==> src/rtl/spi_bridge_pkg.sv <==
// Shared types and constants for the SPI byte-to-register-bus bridge.
package spi_bridge_pkg;

    // Default byte width; matches the spi shift engine buffer width.
    localparam int DEF_DATA_BITS = 8;
    // Register address width: the command byte minus its read/write flag.
    localparam int DEF_ADDR_BITS = DEF_DATA_BITS - 1;
    // Position of the read flag inside the command byte.
    localparam int CMD_READ_BIT  = DEF_DATA_BITS - 1;

    // Bridge FSM states.
    typedef enum logic [2:0] {
        IDLE       = 3'd0,
        WR_DATA    = 3'd1,
        RD_REQ     = 3'd2,
        RD_WAIT    = 3'd3,
        RD_PRESENT = 3'd4
    } state_t;

endpackage

==> src/rtl/spi_reg_bridge.sv <==
// Byte-level command decoder between the spi shift engine and a register bank.
// The first byte of a frame (cs low) is a command: MSB=1 read, MSB=0 write,
// low bits = start address. Write frames turn each later byte into a register
// write; read frames prefetch register bytes and offer them to spi. Both
// directions auto-increment the address modulo 2^ADDR_BITS.
//
// tx handshake: tx_valid rises with tx_data and both stay stable until a clock
// edge samples tx_valid & tx_ready high; the byte is consumed on that edge.
module spi_reg_bridge
    import spi_bridge_pkg::*;
#(
    parameter int DATA_BITS = DEF_DATA_BITS,
    parameter int ADDR_BITS = DEF_ADDR_BITS
) (
    input  logic                 clk,
    input  logic                 reset,
    input  logic                 cs,
    input  logic [DATA_BITS-1:0] rx_data,
    input  logic                 rx_strobe,
    output logic [DATA_BITS-1:0] tx_data,
    output logic                 tx_valid,
    input  logic                 tx_ready,
    output logic [ADDR_BITS-1:0] reg_addr,
    output logic [DATA_BITS-1:0] reg_wdata,
    output logic                 reg_we,
    output logic                 reg_re,
    input  logic [DATA_BITS-1:0] reg_rdata,
    output state_t               state_dbg
);

    // Read flag position for this instance's byte width.
    localparam int READ_BIT = DATA_BITS - 1;

    state_t                 state_q,     state_d;
    logic [ADDR_BITS-1:0]   addr_q,      addr_d;
    logic [DATA_BITS-1:0]   tx_data_q,   tx_data_d;
    logic                   tx_valid_q,  tx_valid_d;
    logic [ADDR_BITS-1:0]   reg_addr_q,  reg_addr_d;
    logic [DATA_BITS-1:0]   reg_wdata_q, reg_wdata_d;
    logic                   reg_we_q,    reg_we_d;
    logic                   reg_re_q,    reg_re_d;

    // State and registered outputs; async active-low reset.
    always_ff @(posedge clk or negedge reset) begin
        if (!reset) begin
            state_q     <= IDLE;
            addr_q      <= '0;
            tx_data_q   <= '0;
            tx_valid_q  <= 1'b0;
            reg_addr_q  <= '0;
            reg_wdata_q <= '0;
            reg_we_q    <= 1'b0;
            reg_re_q    <= 1'b0;
        end else begin
            state_q     <= state_d;
            addr_q      <= addr_d;
            tx_data_q   <= tx_data_d;
            tx_valid_q  <= tx_valid_d;
            reg_addr_q  <= reg_addr_d;
            reg_wdata_q <= reg_wdata_d;
            reg_we_q    <= reg_we_d;
            reg_re_q    <= reg_re_d;
        end
    end

    // Next-state, address counter and bus-output decode.
    always_comb begin
        state_d     = state_q;
        addr_d      = addr_q;
        tx_data_d   = tx_data_q;
        tx_valid_d  = tx_valid_q;
        reg_addr_d  = reg_addr_q;
        reg_wdata_d = reg_wdata_q;
        reg_we_d    = 1'b0;
        reg_re_d    = 1'b0;

        if (cs) begin
            // Frame boundary wins over everything, including a same-cycle
            // strobe; any pending read byte is dropped.
            state_d    = IDLE;
            tx_valid_d = 1'b0;
        end else begin
            case (state_q)
                IDLE: begin
                    if (rx_strobe) begin
                        addr_d  = rx_data[ADDR_BITS-1:0];
                        state_d = rx_data[READ_BIT] ? RD_REQ : WR_DATA;
                    end
                end
                WR_DATA: begin
                    if (rx_strobe) begin
                        reg_we_d    = 1'b1;
                        reg_addr_d  = addr_q;
                        reg_wdata_d = rx_data;
                        addr_d      = addr_q + ADDR_BITS'(1);
                    end
                end
                RD_REQ: begin
                    state_d = RD_WAIT;
                end
                RD_WAIT: begin
                    // reg_rdata is valid now, one cycle after the reg_re pulse.
                    tx_data_d  = reg_rdata;
                    tx_valid_d = 1'b1;
                    state_d    = RD_PRESENT;
                end
                RD_PRESENT: begin
                    if (tx_valid_q && tx_ready) begin
                        tx_valid_d = 1'b0;
                        addr_d     = addr_q + ADDR_BITS'(1);
                        state_d    = RD_REQ;
                    end
                end
                default: begin
                    state_d = IDLE;
                end
            endcase

            // The read pulse lives exactly in the RD_REQ cycle, so it is
            // armed on every entry into RD_REQ with the address in use there.
            if (state_d == RD_REQ) begin
                reg_re_d   = 1'b1;
                reg_addr_d = addr_d;
            end
        end
    end

    assign tx_data   = tx_data_q;
    assign tx_valid  = tx_valid_q;
    assign reg_addr  = reg_addr_q;
    assign reg_wdata = reg_wdata_q;
    assign reg_we    = reg_we_q;
    assign reg_re    = reg_re_q;
    assign state_dbg = state_q;

endmodule

==> config.mk <==
export PLATFORM = asap7
export DESIGN_NAME = spi_reg_bridge
export DESIGN_NICKNAME = d
export VERILOG_FILES = /design/src/rtl/spi_bridge_pkg.sv /design/src/rtl/spi_reg_bridge.sv
export SDC_FILE = /design/constraint.sdc
export NUM_CORES = 1
export LEC_CHECK = 0
export BUFFER_PORTS_ARGS = -buffer_cell BUFx2_ASAP7_75t_R
export CORE_MARGIN = 1.2
export CORE_UTILIZATION = 30
export CORNER = WC
export CTS_BUF_LIST = BUFx16f_ASAP7_75t_R
export DETAILED_ROUTE_END_ITERATION = 7
export SLEW_MARGIN = 25
export SYNTH_ARGS = -nofsm -noshare
export SYNTH_HDL_FRONTEND = slang
export SYNTH_SLANG_ARGS = --single-unit
==> constraint.sdc <==
# times in ps, capacitances in fF
create_clock -name clk -period 1130 [get_ports clk]
set_input_delay 226 -clock clk [delete_from_list [all_inputs] [get_ports clk]]
set_output_delay 226 -clock clk [all_outputs]
set_load 10 [all_outputs]
Word-level counts from Yosys, hierarchy flattened. Cells that the tools add are included.

Add/sub/neg operators: 1. Eq/ne operators: 6. Mux-type cells: 21. Bitwise logic cells: 1. Reduce and logical (&&, ||, !) cells: 9.

Operator list (number): $mux W7 (6); $pmux W7 S3 (1); $pmux W3 S5 (1); $mux W3 (4); $eq A3 B2 Y1 const B (3); $add A7 B1 Y7 const B (1); $mux W1 (7); $reduce_and A3 Y1 (2); $reduce_and A2 Y1 (2); $reduce_bool A2 Y1 (2); $eq A3 B1 Y1 const B (1); $eq A3 B3 Y1 const B (1); $logic_not A3 Y1 (1); $ne A3 B3 Y1 const B (1); $reduce_bool A3 Y1 (1); $mux W2 (1); $pmux W1 S2 (1); $logic_and A1 B1 Y1 (1); $not A1 Y1 (1).

Register bits: 36. Input bits: 21. Output and inout port bits: 29. Word-level logic and storage cells: 46.

Logic depth before layout (Yosys ltp). Gate-level depths: netlist of the first run.

Word-level depth: 7. Depth in mapped cells: 8. Mapped depth without buffers: 6.

Least setup slack after synthesis of the first run. OpenSTA, ideal clock, no wires.

Path type: input-to-reg. Start point: input port tx_ready. End point: register reg_addr_q[6], in the netlist reg_addr[6]. Library setup time: 36.7 ps. Arrival time: 492.4 ps. Slack: 600.9 ps. Stages: 6. Path buffers: 0. Cell sequence: INVx1 > OR4x2 > NAND2x1 > AND5x1 > OR4x1 > AO221x2.

Longest elaborated chain between the ends: 7. Elaborated cells on any way between the ends: 11.

RTL lines: from (decl) (RTL line spi_reg_bridge.sv:22) `input logic tx_ready,`; $logic_and A1 B1 Y1 * (RTL line spi_reg_bridge.sv:108) `if (tx_valid_q && tx_ready) begin`; $mux W3 (RTL line spi_reg_bridge.sv:108); $pmux W3 S5 (RTL line spi_reg_bridge.sv:83) `case (state_q)`; $mux W3 (RTL line spi_reg_bridge.sv:77) `if (cs) begin`; $eq A3 B2 Y1 (RTL line spi_reg_bridge.sv:121) `if (state_d == RD_REQ) begin`; $reduce_bool A2 Y1 (no line); $reduce_and A3 Y1 (no line); to (signal assigned) (RTL line spi_reg_bridge.sv:59) `reg_addr_q <= reg_addr_d;`; to (decl) (RTL line spi_reg_bridge.sv:38) `logic [ADDR_BITS-1:0] reg_addr_q, reg_addr_d;`.

Mark *: on every way between the ends. The rest lies on a longest branch, timed or not. The select of a mux whose other input is x is not followed. A chain may end at the register's enable or synchronous reset.

Final worst setup path of the first run.
Start point: input port cs. End point: register reg_addr_q[4], in the netlist reg_addr[4].

Longest elaborated chain between the ends: 2.

RTL lines: from (decl) (RTL line spi_reg_bridge.sv:17) `input logic cs,`; $not A1 Y1 (no line); $reduce_and A3 Y1 (no line).

No other way between the ends.

==> impl_metrics.xml, run 1 <==
<?xml version="1.0" encoding="UTF-8"?>
<metrics>
  <group name="final_layout">
    <metric name="fin_area" unit="um2">38.0</metric>
    <metric name="multi_input_comb_area" unit="um2">12.8</metric>
    <metric name="drive_above_1_share" unit="%">36.0</metric>
    <metric name="finalCoreUtilization" unit="%">39.5</metric>
    <metric name="antenna_cells_inserted" unit="">0</metric>
    <metric name="layout_fillers" unit="">492</metric>
    <metric name="design.final.nets" unit="">323</metric>
    <metric name="areaGrowthSynthToFinish" unit="%">27.3</metric>
    <metric name="regArea" unit="um2">13.6</metric>
  </group>
  <group name="floorplan">
    <metric name="start_util" unit="%">31.1</metric>
    <metric name="die_area" unit="um2">153</metric>
    <metric name="core" unit="um2">96.1</metric>
    <metric name="floorplan.rows" unit="">36</metric>
    <metric name="number_of_primary_i_o_pins" unit="">50</metric>
    <metric name="fp.dieW" unit="um">12.4</metric>
    <metric name="die_y" unit="um">12.4</metric>
  </group>
  <group name="synthesis">
    <metric name="ys_seq_elements" unit="">36</metric>
    <metric name="yosys.cell_count.top_type" unit="">INVx1</metric>
    <metric name="syn-cell-area" unit="um2">29.8</metric>
    <metric name="postSynth.topFlopCell" unit="">DFFASRHQNx1</metric>
    <metric name="synth.cells.most_frequent" unit="">41 x INVx1, 36 x DFFASRHQNx1, 25 x AO21x1, 23 x AND2x2</metric>
    <metric name="synth_top_cell_by_area" unit="">DFFASRHQNx1</metric>
    <metric name="ys_types" unit="">33</metric>
    <metric name="async_reset_ff_share" unit="%">100</metric>
    <metric name="synthesis.yosys.warnings" unit="">1</metric>
    <metric name="synth_top_area_share" unit="%">45.7</metric>
    <metric name="syn-instance-count" unit="">221</metric>
    <metric name="ys_top_cells_by_area" unit="">DFFASRHQNx1 46%, AO21x1 7.3%, AND2x2 6.7%, INVx1 6.0%, NAND2x1 3.8%</metric>
    <metric name="syn_area_per_cell" unit="um2">0.135</metric>
    <metric name="seq_area_frac_synth" unit="%">45.7</metric>
  </group>
  <group name="critical_path">
    <metric name="r2r-start" unit="">state_dbg[1]$_DFF_PN0_</metric>
    <metric name="cp-startpoint" unit="">cs</metric>
    <metric name="crit_path_top_delay_cell" unit="">OR4x2</metric>
    <metric name="crit_path_start_kind" unit="">input pin</metric>
    <metric name="worstPathMaxFanout" unit="">19</metric>
    <metric name="worst_setup_path_end_kind" unit="">register</metric>
    <metric name="worstPathArrival" unit="ps">658</metric>
    <metric name="crit_required" unit="ps">1173</metric>
    <metric name="timing.critical_path.cells" unit="">BUFx2 -&gt; OR4x2 -&gt; INVx1 -&gt; NOR2x1 -&gt; AND2x2 -&gt; AO221x1</metric>
    <metric name="critical_path_class" unit="">in2reg</metric>
    <metric name="max_stage_delay" unit="ps">108</metric>
  </group>
  <group name="timing">
    <metric name="finalWorstPathRequiredPeriod" unit="ps">615</metric>
    <metric name="setup_viol_count_final" unit="">0</metric>
    <metric name="fin_clk_skew" unit="ps">3.15</metric>
    <metric name="rsz0062_at_grt" unit="">no</metric>
    <metric name="worst_pin_slew" unit="ps">195</metric>
    <metric name="final.setup.tns" unit="ps">0</metric>
    <metric name="timing.final.hold_violations" unit="">0</metric>
    <metric name="achievable-frequency" unit="GHz">1.63</metric>
    <metric name="timing.slew.headroom" unit="%">38.9</metric>
    <metric name="slew_viol_final" unit="">0</metric>
    <metric name="period_share" unit="%">54.4</metric>
  </group>
  <group name="power">
    <metric name="ir_drop" unit="uV">1020</metric>
    <metric name="p_leak" unit="nW">370</metric>
    <metric name="powerDensity" unit="nW/um2">3860</metric>
    <metric name="fin_total_pwr" unit="mW">0.147</metric>
  </group>
  <group name="grt">
    <metric name="grtUsageTotal" unit="%">5.25</metric>
    <metric name="globalRouteOverflowTotal" unit="">0</metric>
    <metric name="grt_max_degree" unit="">20</metric>
    <metric name="grt_pass1_vias" unit="">2080</metric>
    <metric name="first_pass_grt_wire_length" unit="mm">1.02</metric>
  </group>
  <group name="detailed_routing">
    <metric name="detailroute.via_count" unit="">2209</metric>
    <metric name="drc_errors" unit="">0</metric>
    <metric name="wl" unit="um">633</metric>
    <metric name="antenna_left" unit="">0</metric>
    <metric name="drt_pass1_iterations" unit="">4</metric>
    <metric name="drtIter0Drc" unit="">57</metric>
    <metric name="routedWlPerCell" unit="um">1.69</metric>
    <metric name="vias_per_cell" unit="">5.89</metric>
  </group>
  <group name="worst_hold_path">
    <metric name="min-delay-start" unit="">reg_addr[0]$_DFFE_PN0P_</metric>
    <metric name="hold_class" unit="">reg2reg</metric>
  </group>
  <group name="flow_run">
    <metric name="max-cap-violations" unit="">0</metric>
  </group>
  <group name="clock_network">
    <metric name="ctsHtreeMaxLevel" unit="">2</metric>
    <metric name="cts-buffers-inserted" unit="">5</metric>
    <metric name="clk_transition_reported_paths" unit="ps">15</metric>
    <metric name="cts.hold.buffers_added" unit="">0</metric>
    <metric name="postCtsSetupRepairBufs" unit="">0</metric>
    <metric name="tritoncts" unit="">built</metric>
    <metric name="cts-root-buf" unit="">BUFx16f</metric>
    <metric name="cts_num_sinks" unit="">36</metric>
    <metric name="cts.path.max_buffers" unit="">2</metric>
    <metric name="clkLatencyLatePin" unit="ps">55</metric>
    <metric name="cts_repair_resize_count" unit="">0</metric>
  </group>
  <group name="placement">
    <metric name="numPortBuffers" unit="">49</metric>
    <metric name="placed_area" unit="um2">36.1</metric>
    <metric name="hpwl" unit="um">505</metric>
    <metric name="gp_routability_congestion" unit="">0.575</metric>
  </group>
  <group name="outcome">
    <metric name="status" unit="">completed</metric>
  </group>
</metrics>
==> layout by cell type (no fill, tap or decap), drive strengths merged <==
cell,n
XOR2,1
BUF,56
OAI22,2
OA21,11
NOR2,13
NAND2,13
OR3,2
AO221,9
OA211,3
AOI22,1
OR4,6
AND2,23
AO32,4
OAI21,1
AOI21,2
AND3,6
INV,47
AO21,25
DFFASRHQN,36
OR2,1
AND5,1
AND4,3
AOI221,1
TIEHI,36
==> worst paths after layout <==
kind | slack [ps] | cells after the start | endpoint
setup / recovery | 515 | 6 | reg_addr[4]$_DFFE_PN0P_
hold / removal | 98 | 1 | reg_addr[0]$_DFFE_PN0P_
setup reg to reg | 545 | 6 | reg_addr[4]$_DFFE_PN0P_
hold reg to reg | 98 | 1 | reg_addr[0]$_DFFE_PN0P_
max in group asynchronous | 864 | 2 | reg_addr[4]$_DFFE_PN0P_
min in group asynchronous | 177 | 1 | tx_data[7]$_DFFE_PN0P_
==> metrics by stage <==
stage | instances | worst slack, ps | hold slack [ps]
after floorplan | 256 | 601 | 90.4
after global placement | 365 | 472 | 97.4
after detailed placement | 367 | 458 | 97.0
after CTS | 375 | 517 | 98.3
after global routing | 375 | 493 | 102
final | 375 | 515 | 97.9
==> kinds of logic (layout without fill, tap and decap cells) <==
logic type	Yosys count	count (layout)	share of synthesized area (%)
AOI/OAI and AO/OA	59	59	21.7
xor gates and xnor gates	1	1	0.538
buffers and inverters	56	103	11.1
DFF	36	36	45.7
other	1	36	0.147
and+or+nand+nor	68	68	20.7
==> report_power, final <==
group | switching (mW) | total, mW | leakage, nW | internal, mW
clock | 0.0128 | 0.0375 | 38.5 | 0.0247
combinational | 0.0432 | 0.0644 | 246 | 0.0209
sequential | 0.00636 | 0.0447 | 85.8 | 0.0383
total | 0.0624 | 0.147 | 370 | 0.0839
==> registers in the layout, indices dropped and copies added (netlist names) <==
name / count
reg_re: 1
tx_valid: 1
addr_q: 7
reg_wdata: 8
tx_data: 8
reg_addr: 7
reg_we: 1
state_dbg: 3
==> critical path, delay by kind of cell <==
kind                   cells  cell delay (ps)
AOI/OAI and AO/OA          1               46
and+or+nand+nor            3              224
buffers and inverters      2              154
==> routing by layer <==
layer  vias up  routed length [um]  part of all wire [%]  GRT usage [%]
M1         853                   -                     -              -
M2        1198                 246                    39           12.1
M3         123                 292                    46           9.82
M4          35                  62                   9.8           1.81
M5           0                  32                   5.1           2.16
M6           0                   0                     0              0
M7           -                   0                     0              0
==> final cells by class <==
class | instances | area share (%)
clock buffer | 5 | 4.22
tap | 72 | 5.53
tie | 36 | 4.15
multi-input combinational | 128 | 33.8
sequential | 36 | 35.9
inverter | 44 | 5.49
timing repair buffer | 51 | 10.3
clock inverter | 3 | 0.576
(Power assumes the default switching activity.)
==> run 2: changes to the inputs <==
==> constraint.sdc (replaced) <==
# times in ps, capacitances in fF
create_clock -name clk -period 640 [get_ports clk]
set_input_delay 128 -clock clk [delete_from_list [all_inputs] [get_ports clk]]
set_output_delay 128 -clock clk [all_outputs]
set_load 10 [all_outputs]
==> run 2 against run 1 <==
  * Design area up 0.27%
  * Combinational power up 77%
  * Clock power up 68%
  * First-iteration DRC count up 49%
  * Register-to-register slack worse by 410 ps
  * Clock-buffer cell count unchanged
  * Worst setup slack worse by 380 ps
  * Hold slack worse by 19 ps
==> impl_metrics.xml, run 2 (synthesis gave the netlist of run 1 again) <==
<?xml version="1.0" encoding="UTF-8"?>
<metrics>
  <group name="final_layout">
    <metric name="design.final.nets" unit="">326</metric>
    <metric name="antenna_cells_inserted" unit="">0</metric>
    <metric name="areaGrowthSynthToFinish" unit="%">27.6</metric>
    <metric name="mostFrequentLayoutCells" unit="">52 x BUFx2, 42 x INVx1, 36 x DFFASRHQNx1, 36 x TIEHIx1, 25 x AO21x1</metric>
    <metric name="drive_above_1_share" unit="%">36.1</metric>
    <metric name="layout.cells.most_common" unit="">BUFx2</metric>
    <metric name="layout_fillers" unit="">523</metric>
  </group>
  <group name="critical_path">
    <metric name="crit_path_top_delay_cell" unit="">DFFASRHQNx1</metric>
    <metric name="r2r-start" unit="">state_dbg[0]$_DFF_PN0_</metric>
    <metric name="worst_setup_path_end_kind" unit="">register</metric>
    <metric name="rr_endpoint" unit="">reg_addr[6]$_DFFE_PN0P_</metric>
    <metric name="crit_required" unit="ps">661</metric>
    <metric name="worstPathMaxFanout" unit="">9</metric>
    <metric name="worstPathArrival" unit="ps">525</metric>
    <metric name="max_stage_delay" unit="ps">156</metric>
    <metric name="ff2ff_setup_slack" unit="ps">136</metric>
    <metric name="timing.critical_path.cells" unit="">INVx8 -&gt; OR4x2 -&gt; NAND2x1 -&gt; AND5x1 -&gt; OR4x1 -&gt; AO221x2</metric>
    <metric name="critical_path_class" unit="">reg2reg</metric>
    <metric name="rr_worst_depth" unit="">6</metric>
    <metric name="crit_path_start_kind" unit="">register</metric>
  </group>
  <group name="clock_network">
    <metric name="cts-root-buf" unit="">BUFx16f</metric>
    <metric name="clk_transition_reported_paths" unit="ps">14</metric>
    <metric name="tritoncts" unit="">built</metric>
    <metric name="cts.path.max_buffers" unit="">2</metric>
    <metric name="postCtsSetupRepairBufs" unit="">0</metric>
    <metric name="clkLatencyLatePin" unit="ps">55</metric>
    <metric name="cts-buffers-inserted" unit="">5</metric>
    <metric name="cts_num_sinks" unit="">36</metric>
    <metric name="cts.hold.buffers_added" unit="">0</metric>
    <metric name="cts_repair_resize_count" unit="">0</metric>
    <metric name="ctsHtreeMaxLevel" unit="">2</metric>
  </group>
  <group name="floorplan">
    <metric name="die_y" unit="um">12.4</metric>
    <metric name="core" unit="um2">96.1</metric>
    <metric name="start_util" unit="%">31.1</metric>
    <metric name="number_of_primary_i_o_pins" unit="">50</metric>
    <metric name="die_area" unit="um2">153</metric>
    <metric name="fp.dieW" unit="um">12.4</metric>
    <metric name="floorplan.rows" unit="">36</metric>
  </group>
  <group name="placement">
    <metric name="gp_routability_congestion" unit="">0.560</metric>
    <metric name="placement.setup.worst_slack" unit="ps">132</metric>
    <metric name="hpwl" unit="um">505</metric>
    <metric name="numPortBuffers" unit="">49</metric>
  </group>
  <group name="power">
    <metric name="powerDensity" unit="nW/um2">6700</metric>
    <metric name="p_leak" unit="nW">373</metric>
    <metric name="ir_drop" unit="uV">1710</metric>
    <metric name="fin_total_pwr" unit="mW">0.255</metric>
  </group>
  <group name="timing">
    <metric name="rsz0062_at_grt" unit="">no</metric>
    <metric name="period_share" unit="%">78.8</metric>
    <metric name="slew_viol_final" unit="">0</metric>
    <metric name="setup_viol_count_final" unit="">0</metric>
    <metric name="fin_clk_skew" unit="ps">3.02</metric>
    <metric name="finalWorstPathRequiredPeriod" unit="ps">504</metric>
    <metric name="achievable-frequency" unit="GHz">1.98</metric>
    <metric name="final.setup.tns" unit="ps">0</metric>
    <metric name="worst_pin_slew" unit="ps">194</metric>
    <metric name="fin_ws" unit="ps">136</metric>
    <metric name="timing.final.hold_violations" unit="">0</metric>
    <metric name="timing.slew.headroom" unit="%">39.3</metric>
  </group>
  <group name="detailed_routing">
    <metric name="drtIter0Drc" unit="">85</metric>
    <metric name="vias_per_cell" unit="">5.96</metric>
    <metric name="antenna_left" unit="">0</metric>
    <metric name="detailroute.via_count" unit="">2246</metric>
    <metric name="routedWlPerCell" unit="um">1.69</metric>
    <metric name="drc_errors" unit="">0</metric>
    <metric name="wl" unit="um">636</metric>
    <metric name="drt_pass1_iterations" unit="">2</metric>
  </group>
  <group name="grt">
    <metric name="first_pass_grt_wire_length" unit="um">995</metric>
    <metric name="grtUsageTotal" unit="%">5.15</metric>
    <metric name="globalRouteOverflowTotal" unit="">0</metric>
    <metric name="grt_pass1_vias" unit="">2007</metric>
    <metric name="grt_max_degree" unit="">20</metric>
  </group>
  <group name="worst_hold_path">
    <metric name="hold_class" unit="">in2async</metric>
  </group>
  <group name="outcome">
    <metric name="status" unit="">completed</metric>
  </group>
  <group name="flow_run">
    <metric name="max-cap-violations" unit="">0</metric>
  </group>
</metrics>
## run 2: changes by cell type in the layout (fill, tap and decap cells not counted), sizes merged
cell / change
BUF: +3
INV: -1
## run 2: layout make-up
type,instances,area (um2),share of cell area [%]
clock inverter,2,0.102,0.268
sequential,36,13.6,35.8
tap,72,2.10,5.52
multi-input combinational,128,12.8,33.7
inverter,44,2.08,5.48
clock buffer,5,1.60,4.21
tie,36,1.57,4.14
timing repair buffer,54,4.14,10.9
## run 2: worst max-delay path by stage
stage | startpoint | endpoint | slack (ps) | depth (start not counted)
6_report | state_dbg[0]$_DFF_PN0_ | reg_addr[6]$_DFFE_PN0P_ | 136 | 6
5_1_grt | state_dbg[2]$_DFF_PN0_ | reg_addr[4]$_DFFE_PN0P_ | 121 | 6
4_1_cts | state_dbg[0]$_DFF_PN0_ | reg_addr[6]$_DFFE_PN0P_ | 139 | 6
3_5_place_dp | cs | reg_addr[4]$_DFFE_PN0P_ | 132 | 6
3_3_place_gp | cs | reg_addr[3]$_DFFE_PN0P_ | 139 | 7
2_1_floorplan | tx_valid$_DFFE_PN0P_ | reg_addr[4]$_DFFE_PN0P_ | 177 | 7
## run 2: per-stage QoR
step	hold WS [ps]	util [%]	instance area, um2	std cells
after floorplan	90.4	-	31.4	256
after global placement	102	37.5	36.0	368
after detailed placement	100	37.9	36.4	370
after CTS	78.7	39.6	38.1	377
after global routing	77.7	39.6	38.1	377
final	78.7	39.6	38.1	377
## run 2: metal layers
metal  global-route usage [%]  wire length (um)  up-vias
M1                          -                 -      858
M2                       11.7               241     1214
M3                       9.15               285      137
M4                       1.73                63       35
M5                       2.95                45        2
M6                          0                 0        0
M7                          0                 0        -
## run 2: critical path, delay by kind of cell, from the launching register on
| family | cells | cell delay (ps) |
|---|---|---|
| compound gates | 1 | 44 |
| buf+inv | 1 | 26 |
| flops | 1 | 156 |
| simple gates | 4 | 242 |
## run 2: power breakdown
group | internal (mW) | total, mW | switching (mW)
Sequential | 0.0676 | 0.0784 | 0.0106
Combinational | 0.0370 | 0.114 | 0.0767
Clock | 0.0425 | 0.0629 | 0.0203
==> run 3: changes to the inputs <==
--- a/config.mk
+++ b/config.mk
@@ -5,6 +5,7 @@
 export SDC_FILE = /design/constraint.sdc
 export NUM_CORES = 1
 export LEC_CHECK = 0
+export ABC_AREA = 1
 export BUFFER_PORTS_ARGS = -buffer_cell BUFx2_ASAP7_75t_R
 export CORE_MARGIN = 1.2
 export CORE_UTILIZATION = 30
==> constraint.sdc (replaced) <==
# times in ps, capacitances in fF
create_clock -name clk -period 484 [get_ports clk]
set_input_delay 96.8 -clock clk [delete_from_list [all_inputs] [get_ports clk]]
set_output_delay 96.8 -clock clk [all_outputs]
set_load 10 [all_outputs]
==> run 3 against run 2 <==
  * Combinational power rose by 64%
  * Worst setup slack lost 110 ps
  * Clock-buffer cell count unchanged
  * Sequential power is 40% higher
  * Critical endpoint is now reg_addr[2]$_DFFE_PN0P_
  * Largest power group unchanged
==> impl_metrics.xml, run 3 <==
<?xml version="1.0" encoding="UTF-8"?>
<metrics>
  <group name="timing">
    <metric name="timing.final.hold_violations" unit="">0</metric>
    <metric name="fin_ws" unit="ps">30.3</metric>
    <metric name="slew_viol_final" unit="">0</metric>
    <metric name="finalHoldWorstSlack" unit="ps">44.7</metric>
    <metric name="setup_viol_count_final" unit="">0</metric>
    <metric name="finalWorstPathRequiredPeriod" unit="ps">454</metric>
    <metric name="fin_clk_skew" unit="ps">3.47</metric>
    <metric name="rsz0062_at_grt" unit="">no</metric>
    <metric name="final.setup.tns" unit="ps">0</metric>
    <metric name="worst_pin_slew" unit="ps">154</metric>
    <metric name="period_share" unit="%">93.7</metric>
    <metric name="achievable-frequency" unit="GHz">2.20</metric>
    <metric name="timing.slew.headroom" unit="%">51.8</metric>
  </group>
  <group name="floorplan">
    <metric name="fp.dieW" unit="um">12.9</metric>
    <metric name="die_area" unit="um2">166</metric>
    <metric name="floorplan.rows" unit="">38</metric>
    <metric name="die_y" unit="um">12.9</metric>
    <metric name="number_of_primary_i_o_pins" unit="">50</metric>
    <metric name="core" unit="um2">107</metric>
    <metric name="start_util" unit="%">30.9</metric>
  </group>
  <group name="detailed_routing">
    <metric name="routedWlPerCell" unit="um">1.60</metric>
    <metric name="detailroute.via_count" unit="">2261</metric>
    <metric name="drt_pass1_iterations" unit="">4</metric>
    <metric name="antenna_left" unit="">0</metric>
    <metric name="detailroute.wirelength.m3" unit="um">295</metric>
    <metric name="m2Wirelength" unit="um">270</metric>
    <metric name="drtIter0Drc" unit="">14</metric>
    <metric name="drc_errors" unit="">0</metric>
    <metric name="wl" unit="um">654</metric>
    <metric name="vias_per_cell" unit="">5.53</metric>
    <metric name="m4WireLength" unit="um">68</metric>
  </group>
  <group name="final_layout">
    <metric name="areaGrowthSynthToFinish" unit="%">26.3</metric>
    <metric name="layout_fillers" unit="">529</metric>
    <metric name="finalCoreUtilization" unit="%">39.0</metric>
    <metric name="drive_above_1_share" unit="%">25.5</metric>
    <metric name="design.final.nets" unit="">353</metric>
    <metric name="post_layout_nonfiller_instances" unit="">409</metric>
    <metric name="mostFrequentLayoutCells" unit="">54 x BUFx2, 38 x INVx1, 38 x NOR2x1</metric>
    <metric name="antenna_cells_inserted" unit="">0</metric>
    <metric name="layout.cells.most_common" unit="">BUFx2</metric>
  </group>
  <group name="placement">
    <metric name="numPortBuffers" unit="">49</metric>
    <metric name="gp_routability_congestion" unit="">0.573</metric>
    <metric name="place_inst" unit="">401</metric>
    <metric name="placement.setup.worst_slack" unit="ps">17.8</metric>
    <metric name="hpwl" unit="um">533</metric>
  </group>
  <group name="synthesis">
    <metric name="ys_types" unit="">27</metric>
    <metric name="async_reset_ff_share" unit="%">100</metric>
    <metric name="seq_area_frac_synth" unit="%">41.3</metric>
    <metric name="post_synth_xor_area_fraction" unit="%">0.486</metric>
    <metric name="ys_seq_elements" unit="">36</metric>
    <metric name="ys_top_cells_by_area" unit="">DFFASRHQNx1 41%, NOR2x1 10%, OAI21x1 8.1%, AOI21x1 6.4%, AO21x1 5.8%</metric>
    <metric name="complex_gate_fraction_of_the_synthesized_area" unit="%">21.5</metric>
    <metric name="postSynth.topFlopCell" unit="">DFFASRHQNx1</metric>
    <metric name="synthSimpleGateAreaFrac" unit="%">25.8</metric>
    <metric name="synth.cells.most_frequent" unit="">38 x INVx1, 38 x NOR2x1, 36 x DFFASRHQNx1, 23 x OAI21x1, 22 x AO21x1</metric>
    <metric name="synth_top_cell_by_area" unit="">DFFASRHQNx1</metric>
    <metric name="syn-instance-count" unit="">243</metric>
    <metric name="syn_area_per_cell" unit="um2">0.136</metric>
    <metric name="largest_family_of_logic_cells_by_synthesized_area" unit="">simple AND/OR/NAND/NOR gates</metric>
    <metric name="synthesis.yosys.warnings" unit="">1</metric>
    <metric name="synth_adder_area_share" unit="%">0</metric>
    <metric name="syn-cell-area" unit="um2">33.0</metric>
    <metric name="synth_top_area_share" unit="%">41.3</metric>
  </group>
  <group name="grt">
    <metric name="grtUsageTotal" unit="%">4.95</metric>
    <metric name="grt_max_degree" unit="">21</metric>
    <metric name="globalRouteOverflowTotal" unit="">0</metric>
    <metric name="grt_pass1_vias" unit="">2092</metric>
    <metric name="first_pass_grt_wire_length" unit="mm">1.06</metric>
  </group>
  <group name="clock_network">
    <metric name="postCtsSetupRepairBufs" unit="">0</metric>
    <metric name="ctsHtreeMaxLevel" unit="">2</metric>
    <metric name="cts_num_sinks" unit="">36</metric>
    <metric name="cts.path.max_buffers" unit="">2</metric>
    <metric name="tritoncts" unit="">built</metric>
    <metric name="clk_transition_reported_paths" unit="ps">15</metric>
    <metric name="cts-buffers-inserted" unit="">5</metric>
    <metric name="clkLatencyLatePin" unit="ps">56</metric>
    <metric name="cts-root-buf" unit="">BUFx16f</metric>
  </group>
  <group name="worst_hold_path">
    <metric name="hold_class" unit="">in2async</metric>
  </group>
  <group name="power">
    <metric name="powerDensity" unit="nW/um2">9180</metric>
    <metric name="p_leak" unit="nW">389</metric>
    <metric name="ir_drop" unit="uV">3730</metric>
  </group>
  <group name="critical_path">
    <metric name="critical_path_class" unit="">reg2reg</metric>
    <metric name="worstPathArrival" unit="ps">477</metric>
    <metric name="worst_setup_path_end_kind" unit="">register</metric>
    <metric name="cp_common_cell" unit="">OAI21x1</metric>
    <metric name="max_stage_delay" unit="ps">110</metric>
    <metric name="crit_required" unit="ps">507</metric>
    <metric name="crit_path_start_kind" unit="">register</metric>
    <metric name="timing.critical_path.cells" unit="">BUFx2 -&gt; NOR2x2 -&gt; NOR2x1 -&gt; OAI21x1 -&gt; OAI21x1 -&gt; AOI21x1 -&gt; OAI21x1 -&gt; NAND2x2</metric>
    <metric name="worstPathMaxFanout" unit="">6</metric>
    <metric name="crit_path_top_delay_cell" unit="">DFFASRHQNx1</metric>
  </group>
  <group name="flow_run">
    <metric name="max-cap-violations" unit="">0</metric>
  </group>
  <group name="outcome">
    <metric name="status" unit="">completed</metric>
  </group>
</metrics>
run 3: cell count changes after synthesis, moves of 6 or more:
cell / delta
AO221x1: -6
NOR2x1: +25
AND2x2: -16
OAI21x1: +22
OA21x2: -11
AOI21x1: +16
run 3: final timing paths:
kind                                        start                       to  slack [ps]  depth (start not counted)
hold / removal                              reset    addr_q[5]$_DFFE_PN0N_          45                          1
max in group asynchronous                   reset   state_dbg[0]$_DFF_PN0_         361                          2
hold reg to reg             addr_q[2]$_DFFE_PN0N_    addr_q[2]$_DFFE_PN0N_          91                          1
min in group clk                     reg_rdata[5]   tx_data[5]$_DFFE_PN0P_          75                          2
setup reg to reg           state_dbg[1]$_DFF_PN0_  reg_addr[2]$_DFFE_PN0P_          30                          8
setup / recovery           state_dbg[1]$_DFF_PN0_  reg_addr[2]$_DFFE_PN0P_          30                          8
run 3: critical path: cells and delay by family (launching register included):
kind | cells | cell delay (ps)
AOI/OAI and AO/OA | 4 | 176
buffers and inverters | 1 | 61
DFF | 1 | 110
and+or+nand+nor | 3 | 70
run 3: kinds of logic (layout without fill, tap and decap cells):
group,count (synthesis),in the layout
AOI/OAI and AO/OA,66,66
and+or+nand+nor,85,85
DFF,36,36
xor gates and xnor gates,1,1
other,1,36
buffers and inverters,54,109
run 3: timing repair:
action / CTS / global route
setup endpoints to repair: 0 / 1
hold buffers: 0 / 0
gates resized for setup: 0 / 1
run 3: power breakdown:
part / switching, mW / internal (mW) / total, mW
registers: 0.0157 / 0.0945 / 0.110
logic: 0.131 / 0.0558 / 0.187
clock network: 0.0282 / 0.0569 / 0.0852
total: 0.175 / 0.207 / 0.383
run 3: cell type report:
cell class                      count  area [um2]  share of cell area [%]
Clock buffer                        5        1.60                    3.85
Tie cell                           36        1.57                    3.78
Timing Repair Buffer               58        4.52                    10.8
Clock inverter                      3       0.175                   0.420
Tap cell                           76        2.22                    5.31
Sequential cell                    36        13.6                    32.7
Inverter                           43        2.17                    5.21
Multi-Input combinational cell    152        15.8                    37.9
run 3: metrics by stage:
stage / power [mW] / cell area, um2
global route: 0.397 / 41.7
floorplan: 0.266 / 34.6
global placement: 0.299 / 39.5
detailed placement: 0.300 / 39.9
CTS: 0.387 / 41.7
finish: 0.383 / 41.7
run 3: routing by layer:
metal | global-route usage [%] | part of all wire, % | vias up
M2 | 11.8 | 41 | 1221
M7 | 0 | 0 | -
M3 | 9.10 | 45 | 116
M4 | 1.94 | 10 | 22
M5 | 1.51 | 2.9 | 0
M6 | 0 | 0 | 0
M1 | - | - | 902
